The PDK used here is IHP SG13G2 with a modified .lib file: the timing, capacitance and power values were changed, while the .lef, .gds and wire RC files are unchanged. All results below are for the modified .lib, and differ from what the original PDK gives.

--- config.mk ---
export PLATFORM = ihp-sg13g2
export DESIGN_NAME = dmem_arbiter
export DESIGN_NICKNAME = d
export VERILOG_FILES = /design/src/rtl/dmem_arbiter.sv
export SDC_FILE = /design/constraint.sdc
export NUM_CORES = 1
export LEC_CHECK = 0
export BUFFER_PORTS_ARGS = -buffer_cell sg13g2_buf_2
export CORE_MARGIN = 20
export CORE_UTILIZATION = 39
export DETAILED_ROUTE_END_ITERATION = 8
export GPL_ROUTABILITY_DRIVEN = 0
export LIB_FILES = /design/modified/sg13g2_stdcell_typ_1p20V_25C.lib
export PLACE_DENSITY = 0.77
export SLEW_MARGIN = 10
export SYNTH_ARGS = -nofsm -noshare
export SYNTH_HDL_FRONTEND = slang
export SYNTH_SLANG_ARGS = --single-unit
--- constraint.sdc ---
create_clock -name clk -period 1.3 [get_ports clk]
set_input_delay 0.39 -clock clk [delete_from_list [all_inputs] [get_ports clk]]
set_output_delay 0.39 -clock clk [all_outputs]
set_load 0.005 [all_outputs]
--- src/rtl/dmem_arbiter.sv ---
// Two-port round-robin arbiter for the shared data memory.
// It supports a burst lock with a starvation limit and returns registered read data.
module dmem_arbiter #(
  parameter int DBITS    = 32,
  parameter int ABITS    = 32,
  parameter int LOCK_MAX = 8
) (
  input  logic             clk,
  input  logic             rst_n,
  input  logic             req0,
  input  logic             req1,
  input  logic             we0,
  input  logic             we1,
  input  logic             lock0,
  input  logic             lock1,
  input  logic [ABITS-1:0] addr0,
  input  logic [ABITS-1:0] addr1,
  input  logic [DBITS-1:0] wdata0,
  input  logic [DBITS-1:0] wdata1,
  output logic             gnt0,
  output logic             gnt1,
  output logic             rvalid0,
  output logic             rvalid1,
  output logic [DBITS-1:0] rdata0,
  output logic [DBITS-1:0] rdata1,
  output logic             mem_en,
  output logic             mem_we,
  output logic [ABITS-1:0] mem_addr,
  output logic [DBITS-1:0] mem_din,
  input  logic [DBITS-1:0] mem_dout
);

  localparam logic [7:0] LOCK_LIM = 8'(LOCK_MAX);

  logic       rr_ptr_r;
  logic       owner_vld_r;
  logic       owner_r;
  logic [7:0] lock_cnt_r;

  logic       rr_ptr_s;
  logic       owner_vld_s;
  logic       owner_s;
  logic [7:0] lock_cnt_s;

  logic       gnt0_s;
  logic       gnt1_s;
  logic       forced_s;
  logic       lock_act_s;
  logic       win_s;
  logic       win_lock_s;
  logic       other_req_s;

  logic             rvalid0_r;
  logic             rvalid1_r;
  logic [DBITS-1:0] rdata0_r;
  logic [DBITS-1:0] rdata1_r;

  // Arbitration: single requester wins outright, contention goes to lock owner or rr_ptr
  always_comb begin
    gnt0_s     = 1'b0;
    gnt1_s     = 1'b0;
    forced_s   = 1'b0;
    lock_act_s = owner_vld_r & (owner_r ? req1 : req0);
    case ({req1, req0})
      2'b01: gnt0_s = 1'b1;
      2'b10: gnt1_s = 1'b1;
      2'b11: begin
        if (lock_act_s) begin
          if (lock_cnt_r < LOCK_LIM) begin
            gnt0_s = ~owner_r;
            gnt1_s = owner_r;
          end else begin
            // Waiter has been starved long enough: hand the cycle over.
            gnt0_s   = owner_r;
            gnt1_s   = ~owner_r;
            forced_s = 1'b1;
          end
        end else begin
          gnt0_s = ~rr_ptr_r;
          gnt1_s = rr_ptr_r;
        end
      end
      default: begin
        gnt0_s = 1'b0;
        gnt1_s = 1'b0;
      end
    endcase
  end

  assign gnt0 = gnt0_s & rst_n;
  assign gnt1 = gnt1_s & rst_n;

  // Memory drive mux, zeroed when no one is granted
  always_comb begin
    mem_en = gnt0 | gnt1;
    if (gnt0) begin
      mem_we   = we0;
      mem_addr = addr0;
      mem_din  = wdata0;
    end else if (gnt1) begin
      mem_we   = we1;
      mem_addr = addr1;
      mem_din  = wdata1;
    end else begin
      mem_we   = 1'b0;
      mem_addr = {ABITS{1'b0}};
      mem_din  = {DBITS{1'b0}};
    end
  end

  // Next-state for round-robin pointer, lock owner and contended-cycle counter
  always_comb begin
    rr_ptr_s    = rr_ptr_r;
    owner_vld_s = 1'b0;
    owner_s     = owner_r;
    lock_cnt_s  = 8'd0;
    win_s       = gnt1_s;
    win_lock_s  = gnt1_s ? lock1 : lock0;
    other_req_s = gnt1_s ? req0 : req1;
    if (gnt0_s | gnt1_s) begin
      rr_ptr_s = ~win_s;
      if (forced_s) begin
        owner_vld_s = 1'b0;
        lock_cnt_s  = 8'd0;
      end else if (win_lock_s) begin
        owner_vld_s = 1'b1;
        owner_s     = win_s;
        if (owner_vld_r && (owner_r == win_s) && other_req_s) begin
          lock_cnt_s = (lock_cnt_r < LOCK_LIM) ? lock_cnt_r + 8'd1 : LOCK_LIM;
        end else begin
          lock_cnt_s = 8'd0;
        end
      end else begin
        owner_vld_s = 1'b0;
        lock_cnt_s  = 8'd0;
      end
    end else begin
      owner_vld_s = 1'b0;
      lock_cnt_s  = 8'd0;
    end
  end

  // Arbitration state register
  always_ff @(posedge clk or negedge rst_n) begin
    if (!rst_n) begin
      rr_ptr_r    <= 1'b0;
      owner_vld_r <= 1'b0;
      owner_r     <= 1'b0;
      lock_cnt_r  <= 8'd0;
    end else begin
      rr_ptr_r    <= rr_ptr_s;
      owner_vld_r <= owner_vld_s;
      owner_r     <= owner_s;
      lock_cnt_r  <= lock_cnt_s;
    end
  end

  // Read return: capture memory data for the granted reader, pulse its rvalid
  always_ff @(posedge clk or negedge rst_n) begin
    if (!rst_n) begin
      rvalid0_r <= 1'b0;
      rvalid1_r <= 1'b0;
      rdata0_r  <= {DBITS{1'b0}};
      rdata1_r  <= {DBITS{1'b0}};
    end else begin
      rvalid0_r <= gnt0_s & ~we0;
      rvalid1_r <= gnt1_s & ~we1;
      if (gnt0_s & ~we0) begin
        rdata0_r <= mem_dout;
      end
      if (gnt1_s & ~we1) begin
        rdata1_r <= mem_dout;
      end
    end
  end

  assign rvalid0 = rvalid0_r;
  assign rvalid1 = rvalid1_r;
  assign rdata0  = rdata0_r;
  assign rdata1  = rdata1_r;

endmodule

--- ihp-sg13g2_excerpts/config.mk ---
# From ihp-sg13g2/config.mk (excerpt)
# The design's config.mk overrides what is set with ?=.
export DONT_USE_CELLS += \
sg13g2_lgcp_1 \
sg13g2_sighold \
sg13g2_slgcp_1 \
sg13g2_dfrbp_2
export IO_PLACER_V ?= Metal2
export IO_PLACER_H ?= Metal3
export CORE_MARGIN ?= 17.5
export PLACE_DENSITY ?= 0.65
export MIN_ROUTING_LAYER    ?= Metal2
export MAX_ROUTING_LAYER    ?= Metal5
--- ihp-sg13g2_excerpts/tech.lef ---
# From ihp-sg13g2/lef/sg13g2_tech.lef (excerpt)
LAYER Metal1
  TYPE ROUTING ;
  DIRECTION HORIZONTAL ;
  PITCH 0.42 ;
  WIDTH 0.16 ;
END Metal1
LAYER Metal2
  TYPE ROUTING ;
  DIRECTION VERTICAL ;
  PITCH 0.48 ;
  WIDTH 0.20 ;
END Metal2
LAYER Metal3
  TYPE ROUTING ;
  DIRECTION HORIZONTAL ;
  PITCH 0.42 ;
  WIDTH 0.20 ;
END Metal3
LAYER Metal4
  TYPE ROUTING ;
  DIRECTION VERTICAL ;
  PITCH 0.48 ;
  WIDTH 0.20 ;
END Metal4
LAYER Metal5
  TYPE ROUTING ;
  DIRECTION HORIZONTAL ;
  PITCH 0.42 ;
  WIDTH 0.20 ;
END Metal5
# From ihp-sg13g2/lef/sg13g2_stdcell.lef (excerpt)
SITE CoreSite
  CLASS CORE ;
  SIZE 0.48 BY 3.78 ;
END CoreSite
--- ihp-sg13g2_excerpts/setRC.tcl ---
# From ihp-sg13g2/setRC.tcl (excerpt)
# Resistance in kohm and capacitance in pF, per um of wire. Final timing uses extracted values instead.
set_layer_rc -layer Metal2 -resistance 2.53519E-03 -capacitance 1.69121E-04
set_layer_rc -layer Metal3 -resistance 1.54329E-03 -capacitance 1.82832E-04
set_layer_rc -layer Metal4 -resistance 6.31424E-04 -capacitance 1.66454E-04
set_layer_rc -layer Metal5 -resistance 6.84051E-04 -capacitance 8.57431E-05
set_wire_rc -signal -resistance 2.07259E-03 -capacitance 1.73072E-04
set_wire_rc -clock -resistance 2.48603E-03 -capacitance 1.44812E-04
--- ihp-sg13g2_excerpts/modified/cells.lib ---
/* modified .lib: these are not the original PDK's values */
/* Excerpt of the modified library that the flow read. It holds, for a selection of cell families,
   the type with the most instances after synthesis of the first run. Some cells of the worst setup
   path after layout of the first run are included. Some of that path's arcs have their delay table,
   with only the index points near the path's slews and loads. Where several tables fit an arc's
   edges, the slowest sets its delay; tables that set no delay on this path are left out. Further
   tables are examples, with their first few index points only. Other cells, attributes and tables
   are omitted. */
/* /design/modified/sg13g2_stdcell_typ_1p20V_25C.lib (modified) */
library (sg13g2_stdcell_typ_1p20V_25C) {
  delay_model : table_lookup;
  capacitive_load_unit (1,pf);
  leakage_power_unit : "1pW";
  time_unit : "1ns";
  voltage_unit : "1V";
  nom_voltage : 1.2;
  power_lut_template (POWER_7x7ds1) {
    variable_1 : input_transition_time;
    variable_2 : total_output_net_capacitance;
  }
  lu_table_template (TIMING_DELAY_7x7ds1) {
    variable_1 : input_net_transition;
    variable_2 : total_output_net_capacitance;
  }
  power_lut_template (passive_POWER_7x1ds1) {
    variable_1 : input_transition_time;
  }
  cell (sg13g2_a221oi_1) {
    area : 14.5152;
    pin (Y) {
      direction : "output";
      function : "!((A1*A2)+(B1*B2)+C1)";
      timing () {
        related_pin : "A1";
        timing_sense : negative_unate;
        timing_type : combinational;
        when : "(A2 * B1 * !B2 * !C1)";
        cell_rise (TIMING_DELAY_7x7ds1) {
          index_1 ("0.0186, 0.0966, 0.174");
          index_2 ("0.001, 0.0234");
          values ( \
            "0.0598024, 0.172116", \
            "0.0756767, 0.189168", \
            "0.0866942, 0.202022" \
          );
        }
      }
    }
    pin (A1) {
      direction : "input";
      capacitance : 0.00302588;
    }
    pin (A2) {
      direction : "input";
      capacitance : 0.00306252;
    }
    pin (B1) {
      direction : "input";
      capacitance : 0.00298302;
    }
    pin (B2) {
      direction : "input";
      capacitance : 0.003081;
    }
    pin (C1) {
      direction : "input";
      capacitance : 0.00291302;
    }
  }
  cell (sg13g2_a22oi_1) {
    area : 10.8486;
    cell_leakage_power : 237.459;
    pin (Y) {
      direction : "output";
      function : "!((A1*A2)+(B1*B2))";
      timing () {
        related_pin : "A1";
        timing_sense : negative_unate;
        timing_type : combinational;
        when : "(A2 * B1)";
        cell_fall (TIMING_DELAY_7x7ds1) {
          index_1 ("0.0186, 0.0966");
          index_2 ("0.001, 0.0234, 0.039");
          values ( \
            "0.0249137, 0.0782152, 0.114157", \
            "0.0426083, 0.101757, 0.137931" \
          );
        }
      }
      internal_power () {
        related_pin : "B2";
        rise_power (POWER_7x7ds1) {
          index_1 ("0.0186, 0.0966, 0.174");
          index_2 ("0.001, 0.0234, 0.039");
          values ( \
            "0.00171835, 0.00188061, 0.00187278", \
            "0.00154251, 0.00173046, 0.00177058", \
            "0.00157731, 0.00171757, 0.0017119" \
          );
        }
      }
    }
    pin (A1) {
      direction : "input";
      capacitance : 0.00316568;
    }
    pin (A2) {
      direction : "input";
      capacitance : 0.0031576;
    }
    pin (B1) {
      direction : "input";
      capacitance : 0.00309863;
    }
    pin (B2) {
      direction : "input";
      capacitance : 0.0030757;
    }
  }
  cell (sg13g2_and2_1) {
    area : 9.072;
    cell_leakage_power : 342.649;
    pin (X) {
      direction : "output";
      function : "(A*B)";
      timing () {
        related_pin : "B";
        timing_sense : positive_unate;
        timing_type : combinational;
        cell_fall (TIMING_DELAY_7x7ds1) {
          index_1 ("0.0186, 0.0966, 0.174");
          index_2 ("0.001, 0.0234");
          values ( \
            "0.0596015, 0.114426", \
            "0.0944449, 0.150366", \
            "0.117236, 0.174465" \
          );
        }
      }
    }
    pin (A) {
      direction : "input";
      capacitance : 0.00170352;
    }
    pin (B) {
      direction : "input";
      capacitance : 0.0016992;
    }
  }
  cell (sg13g2_buf_1) {
    area : 7.2576;
    cell_leakage_power : 183.126;
    pin (X) {
      direction : "output";
      function : "A";
    }
    pin (A) {
      direction : "input";
      capacitance : 0.00151647;
    }
  }
  cell (sg13g2_buf_16) {
    area : 45.36;
    pin (X) {
      direction : "output";
      function : "A";
      timing () {
        related_pin : "A";
        timing_sense : positive_unate;
        timing_type : combinational;
        cell_fall (TIMING_DELAY_7x7ds1) {
          index_1 ("0.0186, 0.0966, 0.174");
          index_2 ("0.001, 0.3744, 0.624");
          values ( \
            "0.0498671, 0.102352, 0.130596", \
            "0.079124, 0.132632, 0.160806", \
            "0.0985493, 0.15367, 0.181939" \
          );
        }
      }
    }
    pin (A) {
      direction : "input";
      capacitance : 0.0114234;
    }
  }
  cell (sg13g2_buf_2) {
    area : 9.072;
    pin (X) {
      direction : "output";
      function : "A";
      timing () {
        related_pin : "A";
        timing_sense : positive_unate;
        timing_type : combinational;
        cell_rise (TIMING_DELAY_7x7ds1) {
          index_1 ("0.0186, 0.0966, 0.174");
          index_2 ("0.001, 0.0468");
          values ( \
            "0.044294, 0.0996996", \
            "0.0738716, 0.130131", \
            "0.0930091, 0.150439" \
          );
        }
      }
    }
    pin (A) {
      direction : "input";
      capacitance : 0.0017549;
    }
  }
  cell (sg13g2_dfrbpq_1) {
    area : 48.9888;
    cell_leakage_power : 954.665;
    pin (Q) {
      direction : "output";
      function : "IQ";
      timing () {
        related_pin : "CLK";
        timing_sense : non_unate;
        timing_type : rising_edge;
        cell_rise (TIMING_DELAY_7x7ds1) {
          index_1 ("0.0186, 0.0966, 0.174");
          index_2 ("0.001, 0.0234, 0.039");
          values ( \
            "0.0875347, 0.124071, 0.148328", \
            "0.108574, 0.145433, 0.169755", \
            "0.122949, 0.15974, 0.184056" \
          );
        }
      }
    }
    pin (CLK) {
      direction : "input";
      capacitance : 0.00252041;
      internal_power () {
        rise_power (passive_POWER_7x1ds1) {
          index_1 ("0.0186, 0.0966");
          values ( \
            "0.00618621, 0.00596988" \
          );
        }
      }
    }
    pin (D) {
      direction : "input";
      capacitance : 0.00129185;
    }
    pin (RESET_B) {
      direction : "input";
      capacitance : 0.00462886;
    }
    ff (IQ,IQN) {
      clear : "RESET_B'";
      clocked_on : "CLK";
      next_state : "D";
    }
  }
  cell (sg13g2_inv_1) {
    area : 5.4432;
    cell_leakage_power : 106.475;
    pin (Y) {
      direction : "output";
      function : "!(A)";
      timing () {
        related_pin : "A";
        timing_sense : negative_unate;
        timing_type : combinational;
        cell_rise (TIMING_DELAY_7x7ds1) {
          index_1 ("0.0186, 0.0966");
          index_2 ("0.001, 0.0234, 0.039");
          values ( \
            "0.0160405, 0.0662196, 0.0999469", \
            "0.0310701, 0.0993556, 0.134427" \
          );
        }
      }
    }
    pin (A) {
      direction : "input";
      capacitance : 0.00252336;
    }
  }
  cell (sg13g2_mux2_1) {
    area : 18.144;
    cell_leakage_power : 445.874;
    pin (X) {
      direction : "output";
      function : "(!S*A0)+(S*A1)";
      timing () {
        related_pin : "A0";
        timing_sense : positive_unate;
        timing_type : combinational;
        cell_rise (TIMING_DELAY_7x7ds1) {
          index_1 ("0.0186, 0.0966");
          index_2 ("0.001, 0.0234");
          values ( \
            "0.0629876, 0.119291", \
            "0.0913016, 0.14787" \
          );
        }
      }
      internal_power () {
        related_pin : "S";
        rise_power (POWER_7x7ds1) {
          index_1 ("0.0186, 0.0966");
          index_2 ("0.001, 0.0234");
          values ( \
            "0.00789679, 0.00822791", \
            "0.00781732, 0.00813166" \
          );
        }
      }
    }
    pin (A0) {
      direction : "input";
      capacitance : 0.00241908;
    }
    pin (A1) {
      direction : "input";
      capacitance : 0.00250961;
    }
    pin (S) {
      direction : "input";
      capacitance : 0.00439377;
    }
  }
  cell (sg13g2_nand3b_1) {
    area : 12.7008;
    cell_leakage_power : 369.941;
    pin (Y) {
      direction : "output";
      function : "!(!A_N*B*C)";
      timing () {
        related_pin : "A_N";
        timing_sense : positive_unate;
        timing_type : combinational;
        cell_rise (TIMING_DELAY_7x7ds1) {
          index_1 ("0.0186, 0.0966, 0.174");
          index_2 ("0.001, 0.0234");
          values ( \
            "0.0323957, 0.070505", \
            "0.0521247, 0.0906075", \
            "0.064654, 0.103397" \
          );
        }
      }
    }
    pin (A_N) {
      direction : "input";
      capacitance : 0.00213366;
    }
    pin (B) {
      direction : "input";
      capacitance : 0.00285417;
    }
    pin (C) {
      direction : "input";
      capacitance : 0.00287025;
    }
  }
  cell (sg13g2_nor2b_1) {
    area : 9.072;
    cell_leakage_power : 337.368;
    pin (Y) {
      direction : "output";
      function : "!(A+!B_N)";
      timing () {
        related_pin : "A";
        timing_sense : negative_unate;
        timing_type : combinational;
        cell_rise (TIMING_DELAY_7x7ds1) {
          index_1 ("0.0186, 0.0966");
          index_2 ("0.001, 0.0234");
          values ( \
            "0.0314366, 0.149598", \
            "0.0518461, 0.18099" \
          );
        }
      }
    }
    pin (A) {
      direction : "input";
      capacitance : 0.00245572;
    }
    pin (B_N) {
      direction : "input";
      capacitance : 0.00190338;
    }
  }
  cell (sg13g2_o21ai_1) {
    area : 9.072;
    cell_leakage_power : 231.751;
    pin (Y) {
      direction : "output";
      function : "!((A1+A2)*B1)";
      timing () {
        related_pin : "A1";
        timing_sense : negative_unate;
        timing_type : combinational;
        cell_rise (TIMING_DELAY_7x7ds1) {
          index_1 ("0.0186, 0.0966, 0.174");
          index_2 ("0.001, 0.0234, 0.039");
          values ( \
            "0.0634994, 0.212446, 0.314435", \
            "0.0905809, 0.24323, 0.345488", \
            "0.10819, 0.269577, 0.372209" \
          );
        }
      }
    }
    pin (A1) {
      direction : "input";
      capacitance : 0.00236009;
    }
    pin (A2) {
      direction : "input";
      capacitance : 0.00233842;
    }
    pin (B1) {
      direction : "input";
      capacitance : 0.00224674;
    }
  }
  cell (sg13g2_xnor2_1) {
    area : 14.5152;
    cell_leakage_power : 317.47;
    pin (Y) {
      direction : "output";
      function : "!(A^B)";
      timing () {
        related_pin : "A";
        timing_sense : non_unate;
        timing_type : combinational;
        cell_rise (TIMING_DELAY_7x7ds1) {
          index_1 ("0.0186, 0.0966");
          index_2 ("0.001, 0.0234");
          values ( \
            "0.0359014, 0.123034", \
            "0.0540789, 0.144265" \
          );
        }
      }
    }
    pin (A) {
      direction : "input";
      capacitance : 0.00449743;
    }
    pin (B) {
      direction : "input";
      capacitance : 0.00407065;
    }
  }
}
# results with the modified .lib
# Yosys cells after proc, flatten, opt, wreduce, memory -nomap -nowiden
# Index checks and enable logic that the tools add are counted.
op_classes:
  n_addsub: 1
  magnitude_cmp: 1
  n_eq_ne: 4
  n_mux: 26
  bitwise_logic: 13
  n_reduce_logical: 3
op_table:
  columns: ["cell", "n"]
  rows:
  - ["$mux 32", 4]
  - ["$mux 8", 5]
  - ["$mux 1", 15]
  - ["$add 8x1->8 const B", 1]
  - ["$lt 8x4->1 const B", 1]
  - ["$not 1->1", 6]
  - ["$and 1x1->1", 5]
  - ["$eq 2x2->1 const B", 2]
  - ["$pmux 1 s2", 2]
  - ["$reduce_and 3->1", 1]
  - ["$eq 2x1->1 const B", 1]
  - ["$logic_and 1x1->1", 2]
  - ["$or 1x1->1", 2]
  - ["$eq 1x1->1", 1]
totals:
  ff_bits: 77
  inputBits: 168
  output_inout_bits: 134
  elab_cells: 56

# Logic depth before layout (Yosys ltp)
# Gate-level depths: netlist of the first run.
depth:
  word_depth: 11
  mapped_depth: 8
  depth_no_buf: 4

# Worst setup path after synthesis of the first run
# No wires, ideal clock.
synth_timing:
  path_type: "input-to-output"
  from: "input req0"
  to: "output gnt1"
  arrival_time_ps: 906
  required_time_ps: 910
  setup_slack_ps: 4
  stages: 7
  n_path_buf: 4
  cell_sequence: "buf_4 > and2_1 > a221oi_1 > buf_2 > buf_4 > buf_2 > and2_1"
synth_via:
  elab_chain_len: 5
  elab_cells_between_ends: 7
synth_rtl:
  columns: ["item", "line_no", "text"]
  rows:
  - ["from (decl)", "10", "input logic req0,"]
  - ["$mux 1", "63", "lock_act_s = owner_vld_r & (owner_r ? req1 : req0);"]
  - ["$and 1x1->1", "63", null]
  - ["$mux 1", "68", "if (lock_act_s) begin"]
  - ["$pmux 1 s2 *", "64", "case ({req1, req0})"]
  - ["$and 1x1->1 *", "91", "assign gnt1 = gnt1_s & rst_n;"]
  - ["to (decl)", "21", "output logic gnt1,"]
# Mark *: on every way between the ends. The rest lies on a longest branch, timed or not.

# Worst setup path after layout of the first run
layout_timing:
  from: "input req1"
  to: "output mem_din[23]"
layout_via:
  elab_chain_len: 7
  elab_cells_between_ends: 13
layout_rtl:
  columns: ["item", "line_no", "text"]
  rows:
  - ["from (decl)", "11", "input logic req1,"]
  - ["$mux 1", "63", null]
  - ["$and 1x1->1", "63", null]
  - ["$mux 1", "68", null]
  - ["$pmux 1 s2", "64", null]
  - ["$and 1x1->1", "91", null]
  - ["$mux 32", "100", "end else if (gnt1) begin"]
  - ["$mux 32 *", "96", "if (gnt0) begin"]
  - ["to (decl)", "29", "output logic [DBITS-1:0] mem_din,"]
# Marked as above.

# Cells and area after synthesis of the first run, for the excerpt's cell types
synth_cell_usage:
  columns: ["cell", "n", "area_um2"]
  rows:
  - ["dfrbpq_1", 73, 3576.2]
  - ["nor2b_1", 69, 626.0]
  - ["mux2_1", 66, 1197.5]
  - ["a22oi_1", 66, 716.0]
  - ["buf_1", 14, 101.6]
  - ["buf_2", 7, 63.5]
  - ["inv_1", 6, 32.7]
  - ["and2_1", 5, 45.4]
  - ["o21ai_1", 4, 36.3]
  - ["xnor2_1", 3, 43.5]
  - ["a221oi_1", 2, 29.0]
  - ["nand3b_1", 2, 25.4]
  - ["types not in the excerpt (10)", 27, 346.6]
  - ["total", 344, 6839.6]

# Slew, load and delay along the final worst setup path of the first run
# Extracted parasitics: loads include the wires, and delays are computed at the effective capacitance, not at the whole load.
layout_launch:
  path_type: "input-to-output"
  port_arrival_ns: 0.3900
layout_path_arcs:
  columns: ["cell", "pins", "edges", "input_wire_delay_ns", "input_transition_ns", "fanout", "output_load_pF", "arc_delay_ns"]
  rows:
  - ["buf_16", "A -> X", "fall -> fall", 0.0003, 0.0007, 2, 0.0084, 0.0442]
  - ["and2_1", "B -> X", "fall -> fall", 0.0001, 0.0134, 2, 0.0087, 0.0761]
  - ["a221oi_1", "A1 -> Y", "fall -> rise", 0.0001, 0.0359, 2, 0.0110, 0.1133]
  - ["buf_2", "A -> X", "rise -> rise", 0.0000, 0.1105, 4, 0.0211, 0.1019]
  - ["buf_8", "A -> X", "rise -> rise", 0.0001, 0.0435, 3, 0.0296, 0.0625]
  - ["buf_8", "A -> X", "rise -> rise", 0.0004, 0.0225, 2, 0.0115, 0.0488]
  - ["a22oi_1", "A1 -> Y", "rise -> fall", 0.0001, 0.0154, 1, 0.0049, 0.0333]
  - ["nor2b_1", "A -> Y", "fall -> rise", 0.0000, 0.0297, 1, 0.0074, 0.0687]
  - ["buf_2", "A -> X", "rise -> rise", 0.0001, 0.0698, 1, 0.0112, 0.0761]
layout_path_end:
  arrival_time_ns: 1.0165
  required_time_ns: 0.9100
  setup_slack_ns: -0.1065

# results with the modified .lib
==> results.cfg, run 1 <==
[outcome]
status = complete, but fails checks
violations = max-fanout violations, negative setup slack

[clock_tree]
cts-root-buf = buf_4
cts.sink_count = 73
cts_htree_levels = 4
cts_buffer_depth = 2
cts_inserted_buffers = 17
clock_latency_ps = 220
clk_pin_slew_ps = 20
cts_tree = built

[synthesis]
yosys_register_bits = 73
syn_area_per_cell_um2 = 19.89
ys_seq_area_frac = 0.5229
yosysUniqueCellTypes = 22
synth-warning-count = 1
synthCells = 344
syn_nets = 512
syn_area_um2 = 6842

[floorplan]
die-area_um2 = 29740
taps = 0
core_um2 = 16960
die_y_um = 172.5
die_x_um = 172.5
io_pins = 302
fp-row-count = 34
initial_core_util = 0.4033

[placement]
portBuffers = 301
dp_worst_setup_slack_ps = -112.3
place_inst = 686
dp_hpwl_um = 19490

[pwr]
pwr-share-seq = 0.441
powerDensity_nw_per_um2 = 437.3
swShare = 0.2639
internal_power_mw = 3.614
peakVddDrop_mv = 4.121
combPwrFrac = 0.292
p_switching_mw = 1.296
p_clk_frac = 0.267
p_leak_nw = 742.1
p_total_mw = 4.911

[routing]
dr_wl_metal3_um = 11510
route.detailed.drc = 0
dr_total_vias = 4157
wl_metal2_um = 11830
first_pass_iters = 4
avgViaCountPerCell = 5.671
drt_iter0_markers = 285
postRouteAntennaNets = 0
wl_per_cell_um = 33.01
wl_metal4_um = 856
wirelength_um = 24190

[timing]
hold_viol_final = 0
clock_skew_ps = 1.971
rsz0062_at_grt = true
slew_headroom = 0.9135
max_freq_mhz = 711.0
drv_fanout = 1
worst_slew_pin_slew_ps = 216.9
fin_crit_sh = 1.082
period_needed_ps = 1406
setup_slack_ps = -106.5
slew_viol_final = 0
setup_viol = 67

[layout]
diodes = 0
layout_commonest_cell = buf_2
seqCellArea_um2 = 3576
fin_cells = 733
drive_above_1_share = 0.5116
multiInputGateArea_um2 = 2867
nets = 896
nFillCells = 773
area_growth_pct = 64.12
layout_common_cells = 311 x buf_2, 73 x dfrbpq_1, 66 x a22oi_1, 66 x mux2_1, 65 x nor2b_1

[setup_path]
cp_max_fo = 4
crit_required_ps = 910
critPathCaptureType = output pin
cp.arrival_ps = 1020
cp-start-kind = input pin
criticalPathCategory = in2out

[global_routing]
grt_pass1_vias = 4305
track_usage = 0.1050
grt-ovfl-total = 0
antenna_found_initial = 0
grt_first_pass_wirelength_um = 33580
grt_max_degree = 17

[worst_hold_path]
min_path_type = reg2reg

[job]
maxCapViolCount = 0
## metrics by stage
step | hold slack [ps] | setup TNS, ps | instance area [µm²] | utilization
6_report | 165.7 | -3000 | 11230 | 0.6619
5_1_grt | 176.5 | -5854 | 11230 | 0.6619
4_1_cts | 166.6 | -2030 | 10690 | 0.6298
3_5_place_dp | 163.0 | -5028 | 9771 | 0.5759
3_3_place_gp | 153.7 | -2772 | 9771 | 0.5759
2_1_floorplan | 146.0 | 0 | 6842 | -
## what timing repair did
item                                    CTS  global route
hold buffers                              0             0
cloned                                    0             0
gates resized for setup                  43            47
pin swaps                                23            61
setup buffers                            16             9
endpoints found under the setup margin   64            94
## kinds of logic after synthesis
logic type | share of synthesized area
multiplexers | 0.1751
flip-flops | 0.5229
AND/OR/NAND/NOR | 0.1157
AO/OA/AOI/OAI | 0.1174
buffers and inverters | 0.06048
XOR/XNOR | 0.008489
## critical path, cell delays in order
cell and delay (ps):
buf_16 40, and2_1 80, a221oi_1 110, buf_2 100, buf_8 60, buf_8 50, a22oi_1 30, nor2b_1 70
buf_2 80
## routing by layer
| metal | vias up | GRT usage | share of wire |
|---|---|---|---|
| Metal1 | 2070 | - | - |
| Metal2 | 1963 | 0.2506 | 0.49 |
| Metal3 | 124 | 0.1755 | 0.48 |
| Metal4 | 0 | 0.002014 | 0.035 |
| Metal5 | - | 0 | 0 |
## Yosys cell counts (all sizes together)
cell    instances  area share
nand2           2      0.0021
mux2           66        0.18
xnor2           3      0.0064
nand3b          2      0.0037
a221oi          2      0.0042
inv             6      0.0048
nand4           1      0.0016
nand2b          1      0.0013
a21o            1      0.0019
and2            5      0.0066
xor2            1      0.0021
nor3            5      0.0066
a21oi           1      0.0013
buf            34       0.056
nor2            2      0.0021
a22oi          66        0.10
dfrbpq         73        0.52
nor2b          69       0.092
o21ai           4      0.0053
## registers in the layout (all words and copies together) (netlist names)
register and cells:
rdata1 32, owner_vld_r 1, owner_r 1, rdata0 32, rr_ptr_r 1, rvalid1 1, rvalid0 1, lock_cnt_r 4
## power by group through the flow
| stage | clock, mW | sequential (mW) | combinational (mW) |
|---|---|---|---|
| global route | 1.42 | 2.20 | 1.55 |
| detailed placement | 0 | 2.18 | 1.20 |
| floorplan | 0 | 2.16 | 0.509 |
| CTS | 1.33 | 2.17 | 1.30 |
| finish | 1.31 | 2.17 | 1.43 |
| global placement | 0 | 2.16 | 1.17 |
## final cells by class
cell class                      instances  share of cell area
Inverter                                6            0.002908
Timing Repair Buffer                  399              0.3794
Sequential cell                        73              0.3185
Multi-Input combinational cell        231              0.2553
Clock buffer                           24             0.04395
## path summary, 6_finish.rpt
check,startpoint,endpoint,slack [ps],cells past startpoint
worst max-delay path,req1,mem_din[23],-110,9
worst min-delay path,lock_cnt_r[0],lock_cnt_r[0],170,1
worst max register to register,owner_vld_r,rdata1[8],150,14
worst min register to register,lock_cnt_r[0],lock_cnt_r[0],170,1
max in group asynchronous,rst_n,rdata1[25],320,5
min in group asynchronous,rst_n,owner_vld_r,410,2
Power figures use the tool's default switching activity.
==> run 2: changes to the inputs <==
BUFFER_PORTS_ARGS = unset   (was -buffer_cell sg13g2_buf_2)
CORE_UTILIZATION = 56   (was 39)
DONT_BUFFER_PORTS = 1   (was unset)
# results with the modified .lib
==> run 2 against run 1 <==
  * The flow finishes with violations (max-fanout violations)
  * Global-route usage rose by 0.19 points
  * Total power fell by 12%
  * Flip-flop and latch count stayed put
  * Critical endpoint is now mem_addr[9]
==> results.cfg, run 2 (synthesis results as in run 1) <==
[routing]
avgViaCountPerCell = 7.387
route.detailed.drc = 0
postRouteAntennaNets = 0
first_pass_iters = 4
drt_iter0_markers = 231
dr_total_vias = 2903
wirelength_um = 18930
wl_per_cell_um = 48.18

[timing]
clock_skew_ps = 2.576
rsz0062_at_grt = true
max_freq_mhz = 781.2
hold_viol_final = 0
worst_slew_pin_slew_ps = 163.0
setup_viol = 0
drv_fanout = 1
slew_headroom = 0.9350
slew_viol_final = 0
fin_crit_sh = 0.9847
setup_slack_ps = 19.93
period_needed_ps = 1280

[global_routing]
track_usage = 0.1069
grt_pass1_vias = 2907
grt_max_degree = 142
grt-ovfl-total = 0
antenna_found_initial = 0
grt_first_pass_wirelength_um = 25420

[worst_hold_path]
hold_depth = 1
min_path_type = reg2reg

[placement]
portBuffers = 0
postPlaceCellArea_um2 = 6878
dp_worst_setup_slack_ps = -60.38
dp_hpwl_um = 15320

[setup_path]
cp-start-kind = input pin
crit_required_ps = 910
cp.arrival_ps = 890
critPathCaptureType = output pin
criticalPathCategory = in2out
cp_max_fo = 8
r2r_cells = 7

[clock_tree]
cts_inserted_buffers = 17
clock_latency_ps = 210
clk_pin_slew_ps = 20
cts_htree_levels = 4
cts.sink_count = 73
cts-root-buf = buf_4
cts_tree = built
cts_buffer_depth = 2
ctsHoldBuffers = 0

[layout]
area_growth_pct = 15.99
layout_common_cells = 73 x dfrbpq_1, 66 x a22oi_1, 66 x mux2_1
layout_commonest_cell = dfrbpq_1
nets = 556
drive_above_1_share = 0.2824
diodes = 0
stdcell_area_um2 = 7936

[pwr]
p_leak_nw = 487.7
p_switching_mw = 1.084
combPwrFrac = 0.175
powerDensity_nw_per_um2 = 545.3
pwr-share-seq = 0.526
p_clk_frac = 0.299
peakVddDrop_mv = 10.22
internal_power_mw = 3.244
swShare = 0.2504

[floorplan]
die-area_um2 = 22660
die_y_um = 150.5
taps = 0
initial_core_util = 0.5881
io_pins = 302
core_um2 = 11630
fp-row-count = 28
die_x_um = 150.5

[outcome]
violations = max-fanout violations
status = complete, but fails checks

[job]
maxCapViolCount = 0
==> run 2: cell count changes in the layout (fill, tap and decap cells not counted), sizes merged <==
cell and delta:
buf -340
==> run 2: final timing paths <==
path	end	start	slack (ps)
worst min register to register	lock_cnt_r[0]	lock_cnt_r[0]	160
worst min-delay path	lock_cnt_r[0]	lock_cnt_r[0]	160
min in group asynchronous	rdata1[26]	rst_n	240
worst max register to register	rdata0[0]	lock_cnt_r[3]	340
max in group asynchronous	rr_ptr_r	rst_n	1020
worst max-delay path	mem_addr[9]	req1	20
==> run 2: worst max-delay path: stages <==
cell      delay [ps]
and2_1            60
a221oi_1          90
buf_4            100
buf_8             60
buf_2             60
a22oi_1           50
nor2b_2           70
==> run 2: area by class of cell <==
cell class / count / area, µm²
multi-input cells: 231 / 3041
flip-flops and latches: 73 / 3576
inverters: 6 / 32.66
clock buffers: 24 / 493.5
repair buffers: 59 / 792.9
fillers: 479 / 3698
==> run 2: per-stage QoR <==
stage	cells	setup TNS [ps]	util	hold WS, ps	power [mW]
CTS	388	0	0.6452	160.5	4.260
floorplan	344	0	-	146.0	2.667
detailed placement	362	-1138	0.5912	155.8	2.907
finish	393	0	0.6822	160.6	4.328
global placement	362	-228.3	0.5912	154.3	2.871
global route	393	-97.86	0.6822	171.0	4.551
==> run 2: what timing repair did <==
action | 4_1_cts | 5_1_grt
setup buffers | 2 | 5
gates resized for setup | 32 | 67
pin swaps | 0 | 5
endpoints found under the setup margin | 52 | 55
endpoints found under the hold margin | 0 | 0
==> run 2: power by group through the flow <==
| stage | Clock [mW] | Combinational [mW] | Sequential (mW) |
|---|---|---|---|
| finish | 1.29 | 0.758 | 2.28 |
| global route | 1.41 | 0.819 | 2.32 |
| CTS | 1.32 | 0.645 | 2.29 |
| detailed placement | 0 | 0.609 | 2.30 |
| global placement | 0 | 0.584 | 2.29 |
| floorplan | 0 | 0.509 | 2.16 |
==> run 2: metal layers <==
layer   GRT usage  wire length (µm)
Metal2     0.2543              9364
Metal3     0.1781              8998
Metal4   0.003932               571
Metal5          0                 0
==> run 3: changes to the inputs <==
REMOVE_ABC_BUFFERS = 1   (was unset)
SKIP_CTS_REPAIR_TIMING = 1   (was unset)
# results with the modified .lib
==> run 3 against run 2 <==
  * The run ends with max-fanout violations, negative setup slack unresolved
  * Register-to-register slack improved by 70 ps
  * Global-route usage increased by 0.64 points
  * Via count increased by 1.6%
  * Clock power about the same
  * Largest cell class unchanged
  * Hold slack improved by 2.8 ps
  * Largest power group unchanged
  * Wire length increased by 5.0%
  * Die area unchanged
  * Critical endpoint is now mem_addr[23]
  * Total power decreased by 0.86%
  * Design area decreased by 2.0%
  * Core utilization decreased by 1.3 points
==> results.cfg, run 3 (synthesis results as in run 1) <==
[layout]
diodes = 0
layout_common_cells = 73 x dfrbpq_1, 66 x a22oi_1, 66 x mux2_1
nets = 555
stdcell_area_um2 = 7780
fin_cells = 392
layout_commonest_cell = dfrbpq_1
area_growth_pct = 13.71
drive_above_1_share = 0.2934

[floorplan]
io_pins = 302
initial_core_util = 0.5881
die_x_um = 150.5
core_um2 = 11630
die_y_um = 150.5
fp-row-count = 28
die-area_um2 = 22660
taps = 0

[pwr]
p_leak_nw = 493.4
peakVddDrop_mv = 9.707
powerDensity_nw_per_um2 = 551.5

[global_routing]
track_usage = 0.1132
grt_pass1_vias = 2949
grt-ovfl-total = 0
grt_max_degree = 142
grt_first_pass_wirelength_um = 26320
antenna_found_initial = 0

[routing]
drt_iter0_markers = 214
wl_metal4_um = 1102
dr_wl_metal3_um = 10320
wirelength_um = 19880
wl_metal2_um = 8438
wl_per_cell_um = 50.71
route.detailed.drc = 0
first_pass_iters = 4
dr_total_vias = 2948
postRouteAntennaNets = 0
avgViaCountPerCell = 7.520

[timing]
clock_skew_ps = 4.981
period_needed_ps = 1304
tns_ps = -4.727
setup_viol = 2
worst_slew_pin_slew_ps = 164.4
rsz0062_at_grt = true
drv_fanout = 1
hold_viol_final = 0
setup_slack_ps = -3.951
fin_crit_sh = 1.003
slew_headroom = 0.9344
slew_viol_final = 0
max_freq_mhz = 766.9

[setup_path]
cpPeakStageDelay_ps = 140
slowest_stage = a221oi_1
cp-start-kind = input pin
cp_max_fo = 8
crit_required_ps = 910
criticalPathCategory = in2out
critPathCaptureType = output pin
worstPathCellList = and2_1 -> a221oi_1 -> buf_8 -> buf_1 -> a22oi_1 -> nor2b_2
cp.arrival_ps = 910

[clock_tree]
cts_htree_levels = 4
cts.sink_count = 73
cts_inserted_buffers = 17
cts_tree = built
clock_latency_ps = 220
clk_pin_slew_ps = 20
cts-root-buf = buf_4
cts_buffer_depth = 2

[outcome]
violations = max-fanout violations, negative setup slack
status = complete, but fails checks

[placement]
place_inst = 365
dp_hpwl_um = 16320
portBuffers = 0
dp_worst_setup_slack_ps = -34.05
postPlaceCellArea_um2 = 6900

[worst_hold_path]
min_path_type = reg2reg

[job]
maxCapViolCount = 0
## run 3: changes by cell type in the layout (fill, tap and decap cells not counted)
| cell | change |
|---|---|
| nor2b_1 | -4 |
| buf_16 | +2 |
| and2_1 | -1 |
| buf_4 | +2 |
| buf_2 | +12 |
| nor2b_2 | +4 |
| and2_2 | +1 |
| buf_8 | -17 |
## run 3: path summary, 6_finish.rpt
path	to	slack, ps	cells past startpoint	from
setup / recovery	mem_addr[23]	-4	6	req1
hold / removal	lock_cnt_r[0]	160	1	lock_cnt_r[0]
setup reg to reg	rdata0[5]	410	6	owner_r
hold reg to reg	lock_cnt_r[0]	160	1	lock_cnt_r[0]
max in group asynchronous	lock_cnt_r[0]	980	0	rst_n
min in group asynchronous	rdata0[17]	240	0	rst_n
## run 3: metal layers
| metal | GRT usage | share of wire |
|---|---|---|
| Metal5 | 0 | 0.00096 |
| Metal3 | 0.2033 | 0.52 |
| Metal4 | 0.01180 | 0.055 |
| Metal2 | 0.2428 | 0.42 |
## run 3: cell type report
cell class / count / area, µm²
clock buffer: 24 / 493.5
fill: 491 / 3854
inverter: 6 / 32.66
multi-input combinational: 231 / 3057
sequential: 73 / 3576
timing repair buffer: 58 / 620.5
## run 3: critical path: cells and delay by family
kind                   cells  cell delay (ps)
AOI/OAI and AO/OA          2              200
and+or+nand+nor            2              150
buffers and inverters      2              180
## run 3: where the power goes
part	switching, mW	internal [mW]	total (mW)
Clock	0.512	0.788	1.30
Sequential	0.249	2.02	2.27
Combinational	0.325	0.394	0.719
Total	1.09	3.20	4.29
## run 3: metrics by stage
step           total power, mW  hold slack (ps)    util
6_report                 4.291            163.4  0.6687
4_1_cts                  4.244            165.7  0.6355
3_5_place_dp             2.914            162.6  0.5931
2_1_floorplan            2.634            146.0       -
5_1_grt                  4.524            171.4  0.6687
3_3_place_gp             2.883            155.1  0.5931
